===== src/rtl/arb_engine.sv =====
// arb_engine: sequencer for the arbitrage-detection datapath.
// Buffers edge updates in a FIFO, writes them into the adjacency matrix, then runs one
// Bellman-Ford pass followed by one cycle-detect pass on request, steering the memory mux.
// Optional feature macro: REVERSE_EDGE_EN (also write the negated reverse edge per update).
module arb_engine #(
    parameter int N_VERT    = 32,
    parameter int WEIGHT_W  = 32,
    parameter int UPD_DEPTH = 8,
    parameter int AUTO_RUN  = 0,
    localparam int VID_W    = $clog2(N_VERT)
) (
    input  logic                clk,
    input  logic                engine_reset,
    input  logic                upd_valid,
    output logic                upd_ready,
    input  logic [VID_W-1:0]    upd_src,
    input  logic [VID_W-1:0]    upd_dst,
    input  logic [WEIGHT_W-1:0] upd_weight,
    input  logic                run_req,
    output logic                adj_we,
    output logic [VID_W-1:0]    adj_row,
    output logic [VID_W-1:0]    adj_col,
    output logic [WEIGHT_W-1:0] adj_data,
    output logic [1:0]          mem_sel,
    output logic                bellman_start,
    input  logic                bellman_done,
    output logic                cycle_start,
    input  logic                cycle_done,
    input  logic                cycle_found,
    output logic                busy,
    output logic                result_valid,
    output logic                result_cycle,
    output logic [15:0]         pass_count,
    output logic                err_self_loop
);

    localparam int PTR_W   = $clog2(UPD_DEPTH);
    localparam int CNT_W   = PTR_W + 1;
    localparam int ENTRY_W = 2 * VID_W + WEIGHT_W;

    localparam logic [CNT_W-1:0]    FULL_CNT = CNT_W'(UPD_DEPTH);
    localparam logic [WEIGHT_W-1:0] W_MIN    = {1'b1, {(WEIGHT_W-1){1'b0}}};
    localparam logic [WEIGHT_W-1:0] W_MAX    = {1'b0, {(WEIGHT_W-1){1'b1}}};

    localparam logic [2:0] ST_IDLE      = 3'd0;
    localparam logic [2:0] ST_DRAIN_FWD = 3'd1;
    localparam logic [2:0] ST_DRAIN_REV = 3'd2;
    localparam logic [2:0] ST_START_BF  = 3'd3;
    localparam logic [2:0] ST_WAIT_BF   = 3'd4;
    localparam logic [2:0] ST_START_CD  = 3'd5;
    localparam logic [2:0] ST_WAIT_CD   = 3'd6;
    localparam logic [2:0] ST_REPORT    = 3'd7;

    logic [2:0]          state_q, state_d;
    logic [CNT_W-1:0]    count_q, count_d;
    logic [PTR_W-1:0]    wr_ptr_q, rd_ptr_q;
    logic [ENTRY_W-1:0]  fifo_mem [UPD_DEPTH];
    logic                pending_q, pending_d;
    logic                ready_en_q;
    logic                err_q;
    logic                set_err;
    logic                result_cycle_q;
    logic [15:0]         pass_count_q;

    logic                push, pop;
    logic                remaining;
    logic [VID_W-1:0]    head_src, head_dst;
    logic [WEIGHT_W-1:0] head_w, neg_w;
    logic                self_loop;

    // ready stays low through reset and rises on the first clock after release
    assign upd_ready = ready_en_q && (count_q != FULL_CNT);
    assign push      = upd_valid && upd_ready;

    assign {head_src, head_dst, head_w} = fifo_mem[rd_ptr_q];
    assign self_loop = (head_src == head_dst);
    // Saturate: the most negative weight has no positive counterpart
    assign neg_w     = (head_w == W_MIN) ? W_MAX : -head_w;

    // Entries left after the pop in the current cycle (only meaningful while popping)
    assign remaining = (count_q != CNT_W'(1)) || push;

    // Next-state, pop and pending-request logic
    always_comb begin
        state_d   = state_q;
        pop       = 1'b0;
        set_err   = 1'b0;
        pending_d = pending_q | run_req;
        case (state_q)
            ST_IDLE: begin
                // Queued updates always go ahead of a pass
                if (count_q != '0 || push) begin
                    state_d = ST_DRAIN_FWD;
                end else if (pending_q || run_req) begin
                    state_d   = ST_START_BF;
                    pending_d = 1'b0;
                end
            end
            ST_DRAIN_FWD: begin
                if (self_loop) begin
                    set_err = 1'b1;
                    pop     = 1'b1;
                end else begin
`ifdef REVERSE_EDGE_EN
                    state_d = ST_DRAIN_REV;
`else
                    pop     = 1'b1;
`endif
                end
                if (pop) begin
                    if (remaining) begin
                        state_d = ST_DRAIN_FWD;
                    end else begin
                        state_d = ST_IDLE;
                        if (AUTO_RUN != 0) pending_d = 1'b1;
                    end
                end
            end
            ST_DRAIN_REV: begin
                pop = 1'b1;
                if (remaining) begin
                    state_d = ST_DRAIN_FWD;
                end else begin
                    state_d = ST_IDLE;
                    if (AUTO_RUN != 0) pending_d = 1'b1;
                end
            end
            ST_START_BF: state_d = ST_WAIT_BF;
            ST_WAIT_BF:  if (bellman_done) state_d = ST_START_CD;
            ST_START_CD: state_d = ST_WAIT_CD;
            ST_WAIT_CD:  if (cycle_done) state_d = ST_REPORT;
            ST_REPORT:   state_d = ST_IDLE;
            default:     state_d = ST_IDLE;
        endcase
    end

    // FIFO occupancy: simultaneous push and pop leave the count unchanged
    always_comb begin
        count_d = count_q;
        case ({push, pop})
            2'b10:   count_d = count_q + CNT_W'(1);
            2'b01:   count_d = count_q - CNT_W'(1);
            default: count_d = count_q;
        endcase
    end

    // Adjacency write port, zeroed whenever no write is issued
    always_comb begin
        adj_we   = 1'b0;
        adj_row  = '0;
        adj_col  = '0;
        adj_data = '0;
        case (state_q)
            ST_DRAIN_FWD: begin
                if (!self_loop) begin
                    adj_we   = 1'b1;
                    adj_row  = head_src;
                    adj_col  = head_dst;
                    adj_data = head_w;
                end
            end
            ST_DRAIN_REV: begin
                adj_we   = 1'b1;
                adj_row  = head_dst;
                adj_col  = head_src;
                adj_data = neg_w;
            end
            default: ;
        endcase
    end

    // Pass control outputs decoded from state
    always_comb begin
        bellman_start = (state_q == ST_START_BF);
        cycle_start   = (state_q == ST_START_CD);
        result_valid  = (state_q == ST_REPORT);
        if (state_q == ST_START_BF || state_q == ST_WAIT_BF) begin
            mem_sel = 2'd1;
        end else if (state_q == ST_START_CD || state_q == ST_WAIT_CD) begin
            mem_sel = 2'd2;
        end else begin
            mem_sel = 2'd0;
        end
    end

    assign busy          = (state_q != ST_IDLE) || (count_q != '0);
    assign result_cycle  = result_cycle_q;
    assign pass_count    = pass_count_q;
    assign err_self_loop = err_q;

    // FIFO storage; contents are don't-care until pushed, so no reset
    always_ff @(posedge clk) begin
        if (push) fifo_mem[wr_ptr_q] <= {upd_src, upd_dst, upd_weight};
    end

    // Control state, FIFO pointers and status registers
    always_ff @(posedge clk or posedge engine_reset) begin
        if (engine_reset) begin
            state_q        <= ST_IDLE;
            count_q        <= '0;
            wr_ptr_q       <= '0;
            rd_ptr_q       <= '0;
            pending_q      <= 1'b0;
            ready_en_q     <= 1'b0;
            err_q          <= 1'b0;
            result_cycle_q <= 1'b0;
            pass_count_q   <= '0;
        end else begin
            state_q    <= state_d;
            count_q    <= count_d;
            pending_q  <= pending_d;
            ready_en_q <= 1'b1;
            if (push)    wr_ptr_q <= wr_ptr_q + PTR_W'(1);
            if (pop)     rd_ptr_q <= rd_ptr_q + PTR_W'(1);
            if (set_err) err_q    <= 1'b1;
            // Latched at cycle_done so it is already valid alongside result_valid
            if (state_q == ST_WAIT_CD && cycle_done) result_cycle_q <= cycle_found;
            if (state_q == ST_REPORT) pass_count_q <= pass_count_q + 16'd1;
        end
    end

endmodule


===== config.mk =====
export PLATFORM = asap7
export DESIGN_NAME = arb_engine
export DESIGN_NICKNAME = d
export VERILOG_FILES = /design/src/rtl/arb_engine.sv
export SDC_FILE = /design/constraint.sdc
export NUM_CORES = 1
export LEC_CHECK = 0
export ABC_AREA = 1
export BUFFER_PORTS_ARGS = -buffer_cell BUFx2_ASAP7_75t_R
export CAP_MARGIN = 25
export CORE_ASPECT_RATIO = 0.6
export CORE_MARGIN = 1
export CORE_UTILIZATION = 55
export CORNER = BC
export DETAILED_ROUTE_END_ITERATION = 8
export GPL_TIMING_DRIVEN = 0
export PLACE_DENSITY = 0.75
export SYNTH_ARGS = -nofsm -noshare
export SYNTH_HDL_FRONTEND = slang
export SYNTH_SLANG_ARGS = --single-unit

===== constraint.sdc =====
# times in ps, capacitances in fF
create_clock -name clk -period 300 [get_ports clk]
set_input_delay 15 -clock clk [delete_from_list [all_inputs] [get_ports clk]]
set_output_delay 15 -clock clk [all_outputs]
set_load 0.5 [all_outputs]

# --- Word level (Yosys, flattened, before mapping) ---
# Memory sizes are Yosys's and may differ from the RTL's.
# Cells that the tools add are included.
op_classes:
  n_addsub: 6
  n_eq_ne: 17
  mux: 28
  n_bitwise: 1
  n_reduce_logical: 14
ops:
  columns: ["cell", "n"]
  rows:
  - ["$mux 32", 2]
  - ["$pmux 32 s2", 1]
  - ["$eq 32x32->1 const B", 1]
  - ["$neg 32->32", 1]
  - ["$pmux 3 s8", 1]
  - ["$pmux 5 s2", 2]
  - ["$add 16x1->16 const B", 1]
  - ["$mux 3", 5]
  - ["$eq 3x3->1 const B", 4]
  - ["$mux 1", 10]
  - ["$mux 5", 2]
  - ["$pmux 4 s2", 1]
  - ["$add 3x1->3 const B", 2]
  - ["$eq 3x2->1 const B", 2]
  - ["$logic_or 1x1->1", 6]
  - ["$ne 2x2->1 const B", 3]
  - ["$eq 5x5->1", 1]
  - ["$add 4x1->4 const B", 1]
  - ["$mux 2", 2]
  - ["$ne 4x1->1 const B", 1]
  - ["$ne 4x4->1 const B", 1]
  - ["$pmux 1 s2", 2]
  - ["$reduce_and 4->1", 1]
  - ["$reduce_bool 4->1", 1]
  - ["other kinds (10)", 12]
word_totals:
  reg_bits: 33
  mem_bits_rw: 336
  input_bits: 49
  out_inout_bits: 68
  wordCells: 76
  n_memories: 1
memory_table:
  columns: ["memory", "words", "width", "read_ports", "rd_ports_with_merged_regs", "wr", "line_no", "source"]
  rows:
  - ["fifo_mem", 8, 42, 1, 0, 1, "57", "logic [ENTRY_W-1:0] fifo_mem [UPD_DEPTH];"]

# --- Depth between registers and ports, before layout ---
# Gate-level depths: netlist of the first run.
logic_depth:
  depth_word: 7
  ltp_mapped: 18
  mapped_depth_nobuf: 15

# --- Least setup slack after synthesis of the first run ---
# Ideal clock, no wire load.
synth_timing:
  path_type: "register -> output"
  from: "reg rd_ptr_q[1]"
  to: "out adj_data[19]"
  arrival_time_ps: 271.7
  t_required_ps: 285.0
  setup_slack_ps: 13.3
  path_stages_with_launch: 17
  path_buffers: 4
  path_cell_list: "DFFASRHQNx1 -> BUFx6f -> INVx4 -> BUFx12f -> NAND2x2 -> BUFx6f -> OAI22x1 -> OAI21x1 -> NAND2x2 -> NOR2x1 -> NAND2x2 -> NOR2x2 -> NAND2x2 -> NOR3x2 -> BUFx6f -> AOI21x1 -> OAI21x1"
synth_via:
  elab_chain_cells: 4
  word_cells_on_any_way: 7
  cone_classes: "add/sub: 1; eq/ne: 2; mux: 3; memory: 1"
synth_rtl:
  columns: ["item", "line_no", "source"]
  rows:
  - ["start, declared", "56", "logic [PTR_W-1:0] wr_ptr_q, rd_ptr_q;"]
  - ["start signal, assigned", "214", "if (pop) rd_ptr_q <= rd_ptr_q + PTR_W'(1);"]
  - ["$mem_v2 8x42 (*)", null, null]
  - ["$neg 32->32 (tied with other cells)", "78", "assign neg_w = (head_w == W_MIN) ? W_MAX : -head_w;"]
  - ["$mux 32, on equally long branches", "78, 155", null]
  - ["$pmux 32 s2 (*)", "153", "case (state_q)"]
  - ["end, declared", "23", "output logic [WEIGHT_W-1:0] adj_data,"]
# Every way passes the cells marked *; elsewhere a longest branch is shown, timed or not.

# --- Worst setup path in the final report of the first run ---
layout_timing:
  from: "reg rd_ptr_q[0]"
  to: "out adj_data[19]"
# The elaborated chain is that of the path after synthesis.

==> results of run 1 <==
## critical path: cells and delay by family, from the launching register on
kind            cells  cell delay (ps)
buf+inv             6              111
compound gates      5               64
simple gates        4               47
flops               1               45
xor+xnor            1               32
## kinds of logic after synthesis
kind of cell	Yosys count	synth area share [%]
XOR/XNOR	37	1.93
flip-flops	369	36.0
other	1	0.0143
AO/OA/AOI/OAI	702	24.8
AND/OR/NAND/NOR	963	28.8
buffers and inverters	397	8.48
## flip-flops by register name, summed over array words and instances (netlist names)
signal and flops:
rd_ptr_q 3, err_self_loop 1, fifo_mem 336, count_q 4, wr_ptr_q 3, ready_en_q 1, pass_count 16, pending_q 1
state_q 3, result_cycle 1
## path summary, 6_finish.rpt
path,start,endpoint,slack [ps],cells after the start
hold reg to reg,fifo_mem[4][37]$_DFFE_PP_,fifo_mem[4][37]$_DFFE_PP_,45,2
min in group asynchronous,engine_reset,pass_count[9]$_DFFE_PP0P_,4,5
max in group asynchronous,engine_reset,state_q[0]$_DFFE_PP0P_,235,6
hold / removal,upd_weight[10],fifo_mem[7][10]$_DFFE_PP_,-0.4,5
setup reg to reg,count_q[1]$_DFFE_PP0P_,fifo_mem[2][33]$_DFFE_PP_,3,10
setup / recovery,rd_ptr_q[0]$_DFFE_PP0P_,adj_data[19],-117,16
## repair_timing
item / CTS / global route
setup endpoints to repair: 43 / 47
hold buffers: 179 / 6
gates cloned: 11 / 7
resized for setup: 110 / 45
endpoints found under the hold margin: 369 / 23
setup buffers: 45 / 49
pin swaps: 35 / 40
## through the flow
stage	TNS [ps]	area, sq um	worst slack, ps
global placement	-2767	322	-71.4
CTS	-4464	352	-109
finish	-4821	360	-117
global route	-5126	360	-123
detailed placement	-2733	322	-71.0
floorplan	0	308	13.3
## cell type report
cell class / instances / area [sq um]
tie cells: 34 / 1.49
flip-flops and latches: 369 / 110
fillers: 2829 / 191
repair buffers: 414 / 33.6
clock inverters: 3 / 0.219
clock buffers: 27 / 6.85
inverters: 246 / 11.1
well taps: 168 / 4.90
multi-input cells: 1702 / 173
plain buffers: 151 / 18.6
## power breakdown
| part | switching (mW) | internal, mW | leakage [nW] |
|---|---|---|---|
| clock | 0.654 | 0.640 | 6.87 |
| combinational | 5.09 | 4.12 | 163 |
| sequential | 0.635 | 3.42 | 53.0 |
| total | 6.38 | 8.19 | 223 |
## layer usage
metal | global-route usage [%] | part of all wire [%] | up-vias
M7 | 0 | 0 | -
M1 | - | - | 8755
M2 | 40.2 | 37 | 13200
M5 | 1.54 | 1.8 | 9
M3 | 28.0 | 43 | 2173
M6 | 0 | 0.057 | 0
M4 | 6.19 | 18 | 200
## layout by cell type, fill, tap and decap left out, types with 35 or more instances in the layout
cell type and count:
AO21x1 149, AOI21x1 106, BUFx2 377, BUFx3 89
BUFx6f 48, DFFHQNx1 336, INVx1 235, NAND2x1 425
NAND2x2 37, NOR2x1 384, OA21x2 236, OAI21x1 143
XOR2x2 35
==> impl_metrics.ini, run 1 <==
[run_status]
status = complete, but fails checks
violations = hold timing, setup timing

[floorplan]
core_area_sq_um = 551
die_area_sq_um = 660
io_pins = 117
start_util_pct = 55.7
die_y_microns = 20.3
die_w_microns = 32.5
num_rows = 67

[placement]
placed_cells = 2786
port_buffers = 116
post-dp-hpwl_microns = 6200
gp_congestion = 0.624

[route]
wl_m4_microns = 1630
drtIter0Drc = 390
routed_wirelength_microns = 8830
drt-pass1-iter-count = 4
vias_per_cell = 7.81
ant_nets = 0
m2_length_microns = 3250
wl_per_cell_microns = 2.84
route.m3.wl_microns = 3780
drc = 0
vias = 24300

[job]
drv_cap = 0

[setup_path]
startpoint_type = flop
critPathSlowestCell = DFFASRHQNx1
critPathRequiredTime_ps = 285
cp-end-kind = output port
crit_chain = BUFx6f > BUFx4f > BUFx6f > NAND2x1 > AO21x1 > AOI21x1 > NOR2x2 > XOR2x2 > NAND2x2 > OAI21x1 > BUFx6f > BUFx12f > NOR2x2 > AOI21x1 > OAI21x1 > BUFx3
slowest_delay_ps = 45
path_class = flop to output port
cp.arrival_ps = 402
crit_path_frequent_cell = BUFx6f
crit_fanout = 10

[sta]
drv_slew = 0
final.min_clock_period_ps = 417
fin_ws_ps = -117
holdWs_ps = -0.354
relSlewSlack_pct = 66.4
rsz0062_at_grt = true
finalCritPeriodShare_pct = 139
setup_viol = 43
fmax_ghz = 2.40
fin_skew_ps = 8.06
tightest_slew_ps = 108
hold_viol = 1

[global_routing]
grt_usage_pct = 15.5
grt_pass1_wl_microns = 12500
grt_pass1_vias = 20600
grt_max_degree = 34
globalRouteOverflowTotal = 0

[clock_tree]
cts_made_buffers = 18
cts_root_buffer = BUFx8
cts.path.max_buffers = 3
clkTransAtPathRegs_ps = 20
cts_sinks = 369
ctsHtreeMaxLevel = 1
clk_latency_ps = 72
cts_tree = built

[yosys]
yosysTopAreaCellShare_pct = 31.9
yosysMostFrequentCell = NAND2x1
ys_types = 40
synth_flop_cell = DFFHQNx1
netlist_area_sq_um = 307
synth_seq_area_share_pct = 36.0
synth.area.top_cells = DFFHQNx1 (32%), NAND2x1 (13%), NOR2x1 (12%), OA21x2 (7.8%), OAI21x1 (5.4%)
synth_common_cells = NAND2x1 (445), NOR2x1 (405), DFFHQNx1 (336), INVx1 (240), OA21x2 (236)
yosysWarnings = 1
syn_inst = 2469
synthArstFlopShare_pct = 8.94
synth_top_area_cell = DFFHQNx1
ys_seq_elements = 369
syn-mean-instance-area_sq_um = 0.124

[pwr]
p_per_area_nw_per_um2 = 40500
power_mw = 14.6
ir_drop_mv = 11.7
p_leak_nw = 223

[final_layout]
nets = 2985
fin_cells = 3114
area_growth_pct = 17.3
drive_gt1_share_pct = 33.3
n_antenna_cell = 0
fin_util_pct = 65.4

[worst_hold_path]
min_path_type = input port to flop
Power figures use the tool's default switching activity.
==> run 2: changes to the inputs <==
- PLACE_DENSITY: 0.75 -> 0.72
==> run 2 against run 1 <==
Compared with the run above:
- the flow still finishes with violations (hold timing, setup timing)
- utilization increased by 0.84 points
- sequential power barely moved
- wire length rose by 3.3%
- via count up 0.64%
- maximum frequency is essentially flat
- die area stayed put
- first-iteration DRC count increased by 14%
- register-to-register slack improved by 2 ps
- critical path type unchanged
==> impl_metrics.ini, run 2 (synthesis gave the netlist of run 1 again) <==
[worst_hold_path]
min_path_type = input port to async pin

[final_layout]
register_area_sq_um = 110
final_common_cell = NAND2x1
drive_gt1_share_pct = 34.5
largest_reg_flops = 336
area_growth_pct = 18.8
fin_util_pct = 66.2
nets = 2999
regMostFlops = fifo_mem
n_antenna_cell = 0
final_cell_mix = NAND2x1 (416), NOR2x1 (374), BUFx2 (351), DFFHQNx1 (336), OA21x2 (236)
fillers = 2887
multiInputGateArea_sq_um = 174

[clock_tree]
clkTransAtPathRegs_ps = 20
ctsHtreeMaxLevel = 1
cts.path.max_buffers = 3
clk_latency_ps = 72
cts_tree = built
cts_made_buffers = 18
cts_sinks = 369
cts_root_buffer = BUFx8

[global_routing]
grt_max_degree = 34
grt_pass1_vias = 21100
grt_pass1_wl_microns = 12900
globalRouteOverflowTotal = 0
grt_usage_pct = 16.1

[sta]
finalCritPeriodShare_pct = 139
setup_viol = 43
fin_ws_ps = -117
fmax_ghz = 2.40
final.min_clock_period_ps = 417
hold_viol = 4
fin_skew_ps = 9.14
relSlewSlack_pct = 70.8
rsz0062_at_grt = true
tightest_slew_ps = 93.6
drv_slew = 0
holdWs_ps = -1.07

[floorplan]
die_y_microns = 20.3
num_rows = 67
core_area_sq_um = 551
io_pins = 117
die_w_microns = 32.5
start_util_pct = 55.7
die_area_sq_um = 660

[route]
vias = 24500
vias_per_cell = 7.82
m2_length_microns = 3410
drt-pass1-iter-count = 5
route.m3.wl_microns = 3940
ant_nets = 0
drc = 0
drtIter0Drc = 445
routed_wirelength_microns = 9120
wl_per_cell_microns = 2.91
wl_m4_microns = 1600

[setup_path]
path_class = flop to output port
cp.arrival_ps = 402
critPathRequiredTime_ps = 285
crit_fanout = 10
cp-end-kind = output port
startpoint_type = flop

[placement]
port_buffers = 116
gp_congestion = 0.629
post-dp-hpwl_microns = 6260

[run_status]
violations = hold timing, setup timing
status = complete, but fails checks

[pwr]
p_per_area_nw_per_um2 = 41200
ir_drop_mv = 12.6
p_leak_nw = 228

[job]
drv_cap = 0
==> run 2: cell count changes in the layout (fill, tap and decap cells not counted), moves of 7 or more <==
cell	change
NOR2x2	+10
BUFx2	-26
NOR2x1	-10
NAND2x1	-9
NAND2x2	+9
BUFx12f	+7
BUFx3	+35
==> run 2: layout make-up <==
cell class              count  area share [%]
flip-flops and latches    369            30.3
clock buffers              24            1.82
clock inverters             8           0.244
repair buffers            428            9.88
plain buffers             151            5.21
tie cells                  34           0.408
inverters                 246            3.07
well taps                 168            1.34
multi-input cells        1702            47.7
==> run 2: routing by layer <==
layer,track usage (%),vias to the layer above,part of all wire [%]
M4,6.83,219,18
M2,41.1,13300,37
M6,0,0,0.11
M7,0,-,0
M5,1.68,12,1.7
M1,-,8785,-
M3,29.3,2101,43
==> run 2: critical path, stage by stage (launching register included) <==
cell and delay (ps):
DFFASRHQNx1 44, BUFx6f 18, BUFx12f 19, BUFx12f 18
BUFx4f 20, NAND2x1 15, AOI21x1 10, OAI21x1 11
NAND2x1 13, XOR2x2 26, NAND3x2 15, OAI21x1 12
BUFx6f 17, BUFx3 19, BUFx6f 11, OR2x2 16
NAND3x1 8, BUFx3 15
==> run 2: final timing paths <==
kind	cells after the start	startpoint	slack (ps)	endpoint
setup reg to reg	9	count_q[1]$_DFFE_PP0P_	5	fifo_mem[7][9]$_DFFE_PP_
hold / removal	5	engine_reset	-1	pass_count[14]$_DFFE_PP0P_
max in group asynchronous	6	engine_reset	239	wr_ptr_q[1]$_DFFE_PP0P_
hold reg to reg	2	fifo_mem[4][1]$_DFFE_PP_	45	fifo_mem[4][1]$_DFFE_PP_
min in group clk	5	upd_weight[12]	-0.6	fifo_mem[1][12]$_DFFE_PP_
setup / recovery	17	rd_ptr_q[0]$_DFFE_PP0P_	-117	adj_data[6]
==> run 2: through the flow <==
step | setup slack (ps) | TNS [ps] | instance area, sq um | instances | total power [mW]
after floorplan | 13.3 | 0 | 308 | 2502 | 10.7
after global placement | -78.5 | -3010 | 322 | 2786 | 11.9
final | -117 | -4678 | 365 | 3130 | 15.0
after detailed placement | -78.8 | -3031 | 322 | 2786 | 11.9
after CTS | -110 | -4464 | 359 | 3086 | 14.5
after global routing | -124 | -5043 | 365 | 3130 | 15.4
==> run 2: what timing repair did <==
action,4_1_cts,5_1_grt
setup endpoints to repair,43,47
cloned,15,3
pin swaps,46,46
endpoints found under the hold margin,359,13
resized for setup,183,46
hold buffers,183,3
setup buffers,70,37
==> run 2: power by group <==
part           leakage [nW]  internal (mW)  switching, mW
sequential             53.0           3.42          0.639
combinational           168           4.36           5.27
clock                  7.08          0.638          0.687
==> run 3: changes to the inputs <==
- CORE_MARGIN: 1 -> 1.2
- CORE_UTILIZATION: 55 -> 41
- PLACE_DENSITY: 0.72 -> 0.56
==> run 3 against run 2 <==
Compared with the run above:
- the flow finishes with violations (setup timing)
- largest power group unchanged
- wire length is 7.0% higher
- critical path type unchanged
- via count down 1.2%
- clock power about the same
==> impl_metrics.ini, run 3 (synthesis gave the netlist of run 1 again) <==
[route]
routed_wirelength_microns = 9760
drt-pass1-iter-count = 4
wl_per_cell_microns = 3.14
drc = 0
vias_per_cell = 7.78
drtIter0Drc = 329
vias = 24200
ant_nets = 0

[setup_path]
critPathRequiredTime_ps = 285
cp-end-kind = output port
crit_fanout = 10
cp.arrival_ps = 407
startpoint_type = flop
path_class = flop to output port

[sta]
final.min_clock_period_ps = 422
fmax_ghz = 2.37
tightest_slew_ps = 74.1
drv_slew = 0
relSlewSlack_pct = 76.8
finalCritPeriodShare_pct = 141
fin_skew_ps = 7.61
setup_viol = 43
hold_viol = 0
rsz0062_at_grt = true
holdWs_ps = 2.46
fin_ws_ps = -122

[final_layout]
n_antenna_cell = 0
fillers = 3913
final_cell_mix = NAND2x1 (424), NOR2x1 (380), BUFx2 (365), DFFHQNx1 (336), OA21x2 (236)
area_growth_pct = 16.4
nets = 2950
fin_cells = 3104
drive_gt1_share_pct = 32.7
regMostFlops = fifo_mem
final_common_cell = NAND2x1
largest_reg_flops = 336

[worst_hold_path]
min_path_type = input port to flop

[pwr]
p_sw_mw = 6.45
ir_drop_mv = 12.0
p_per_area_nw_per_um2 = 40400
switching_share_pct = 44.7
p_leak_nw = 220
pwr-share-seq_pct = 28.1
p_int_mw = 7.98
power_mw = 14.4
clockPowerShare_pct = 9.0
pwr-share-comb_pct = 62.9

[floorplan]
die_y_microns = 23.6
die_w_microns = 37.7
io_pins = 117
die_area_sq_um = 890
num_rows = 77
core_area_sq_um = 733
start_util_pct = 41.9

[clock_tree]
cts_root_buffer = BUFx8
ctsHtreeMaxLevel = 1
clkTransAtPathRegs_ps = 20
cts_made_buffers = 19
clk_latency_ps = 72
cts.path.max_buffers = 3
cts_sinks = 369
cts_tree = built

[global_routing]
grt_usage_pct = 12.8
grt_pass1_wl_microns = 13600
globalRouteOverflowTotal = 0
grt_pass1_vias = 20700
grt_max_degree = 28

[run_status]
status = complete, but fails checks
violations = setup timing

[placement]
post-dp-hpwl_microns = 6920
gp_congestion = 0.601
port_buffers = 116
placed_cells = 2812
post-place-ws_ps = -70.6

[job]
drv_cap = 0
## run 3: cell count changes in the layout (fill, tap and decap cells not counted), sizes merged
cell     delta
INV         -1
BUF        -49
CKINVDC     -1
## run 3: final timing paths
path	start	end	slack, ps	cells after the start
worst max-delay path	rd_ptr_q[2]$_DFFE_PP0P_	adj_row[0]	-122	13
worst min register to register	fifo_mem[4][18]$_DFFE_PP_	fifo_mem[4][18]$_DFFE_PP_	44	2
worst min-delay path	upd_weight[11]	fifo_mem[6][11]$_DFFE_PP_	2	5
min in group asynchronous	engine_reset	state_q[2]$_DFFE_PP0P_	3	6
worst max register to register	count_q[2]$_DFFE_PP0P_	fifo_mem[3][27]$_DFFE_PP_	6	9
max in group asynchronous	engine_reset	pass_count[11]$_DFFE_PP0P_	267	6
## run 3: cell type report
cell class / count / area (sq um) / share of cell area, %
buffer: 151 / 17.8 / 4.98
tap: 193 / 5.63 / 1.58
inverter: 246 / 11.1 / 3.11
timing repair buffer: 378 / 30.2 / 8.46
sequential: 369 / 110 / 30.9
tie: 34 / 1.49 / 0.416
clock buffer: 25 / 6.55 / 1.83
multi-input combinational: 1702 / 173 / 48.5
clock inverter: 6 / 0.525 / 0.147
## run 3: per-layer routing
| layer | track usage, % | wire length (microns) | vias to the layer above |
|---|---|---|---|
| M7 | 0 | 0 | - |
| M6 | 0 | 6 | 0 |
| M5 | 1.22 | 150 | 2 |
| M4 | 4.16 | 1170 | 131 |
| M3 | 22.2 | 4000 | 1577 |
| M2 | 35.1 | 4430 | 13800 |
| M1 | - | - | 8682 |
## run 3: per-stage QoR
step	setup TNS (ps)	utilization [%]	area, sq um
2_1_floorplan	0	-	308
3_3_place_gp	-2755	44.0	322
3_5_place_dp	-2713	44.0	323
4_1_cts	-4841	48.4	355
5_1_grt	-5581	48.7	357
6_report	-5110	48.7	357
## run 3: critical path: stages, from the launching register on
cell and delay, ps:
DFFASRHQNx1 43, BUFx3 26, BUFx6f 28, BUFx4 32
OAI21x1 14, NAND2x1 18, XOR2x2 28, NAND3x2 16
OAI21x1 9, BUFx6f 17, BUFx12f 22, BUFx12f 16
OAI22x1 9, BUFx3 16
## run 3: power by group through the flow
stage          combinational, mW  sequential (mW)  clock (mW)
3_5_place_dp                7.92             4.11           0
5_1_grt                     9.39             4.09        1.36
6_report                    9.07             4.05        1.30
4_1_cts                     8.87             4.05        1.30
3_3_place_gp                7.87             4.11           0
2_1_floorplan               6.61             4.07           0
## run 3: what timing repair did
item	CTS	global route
setup buffers	39	8
hold buffers	196	4
endpoints found under the setup margin	43	78
endpoints found under the hold margin	357	6
pin swaps	41	20
resized for setup	141	36
cloned	13	1
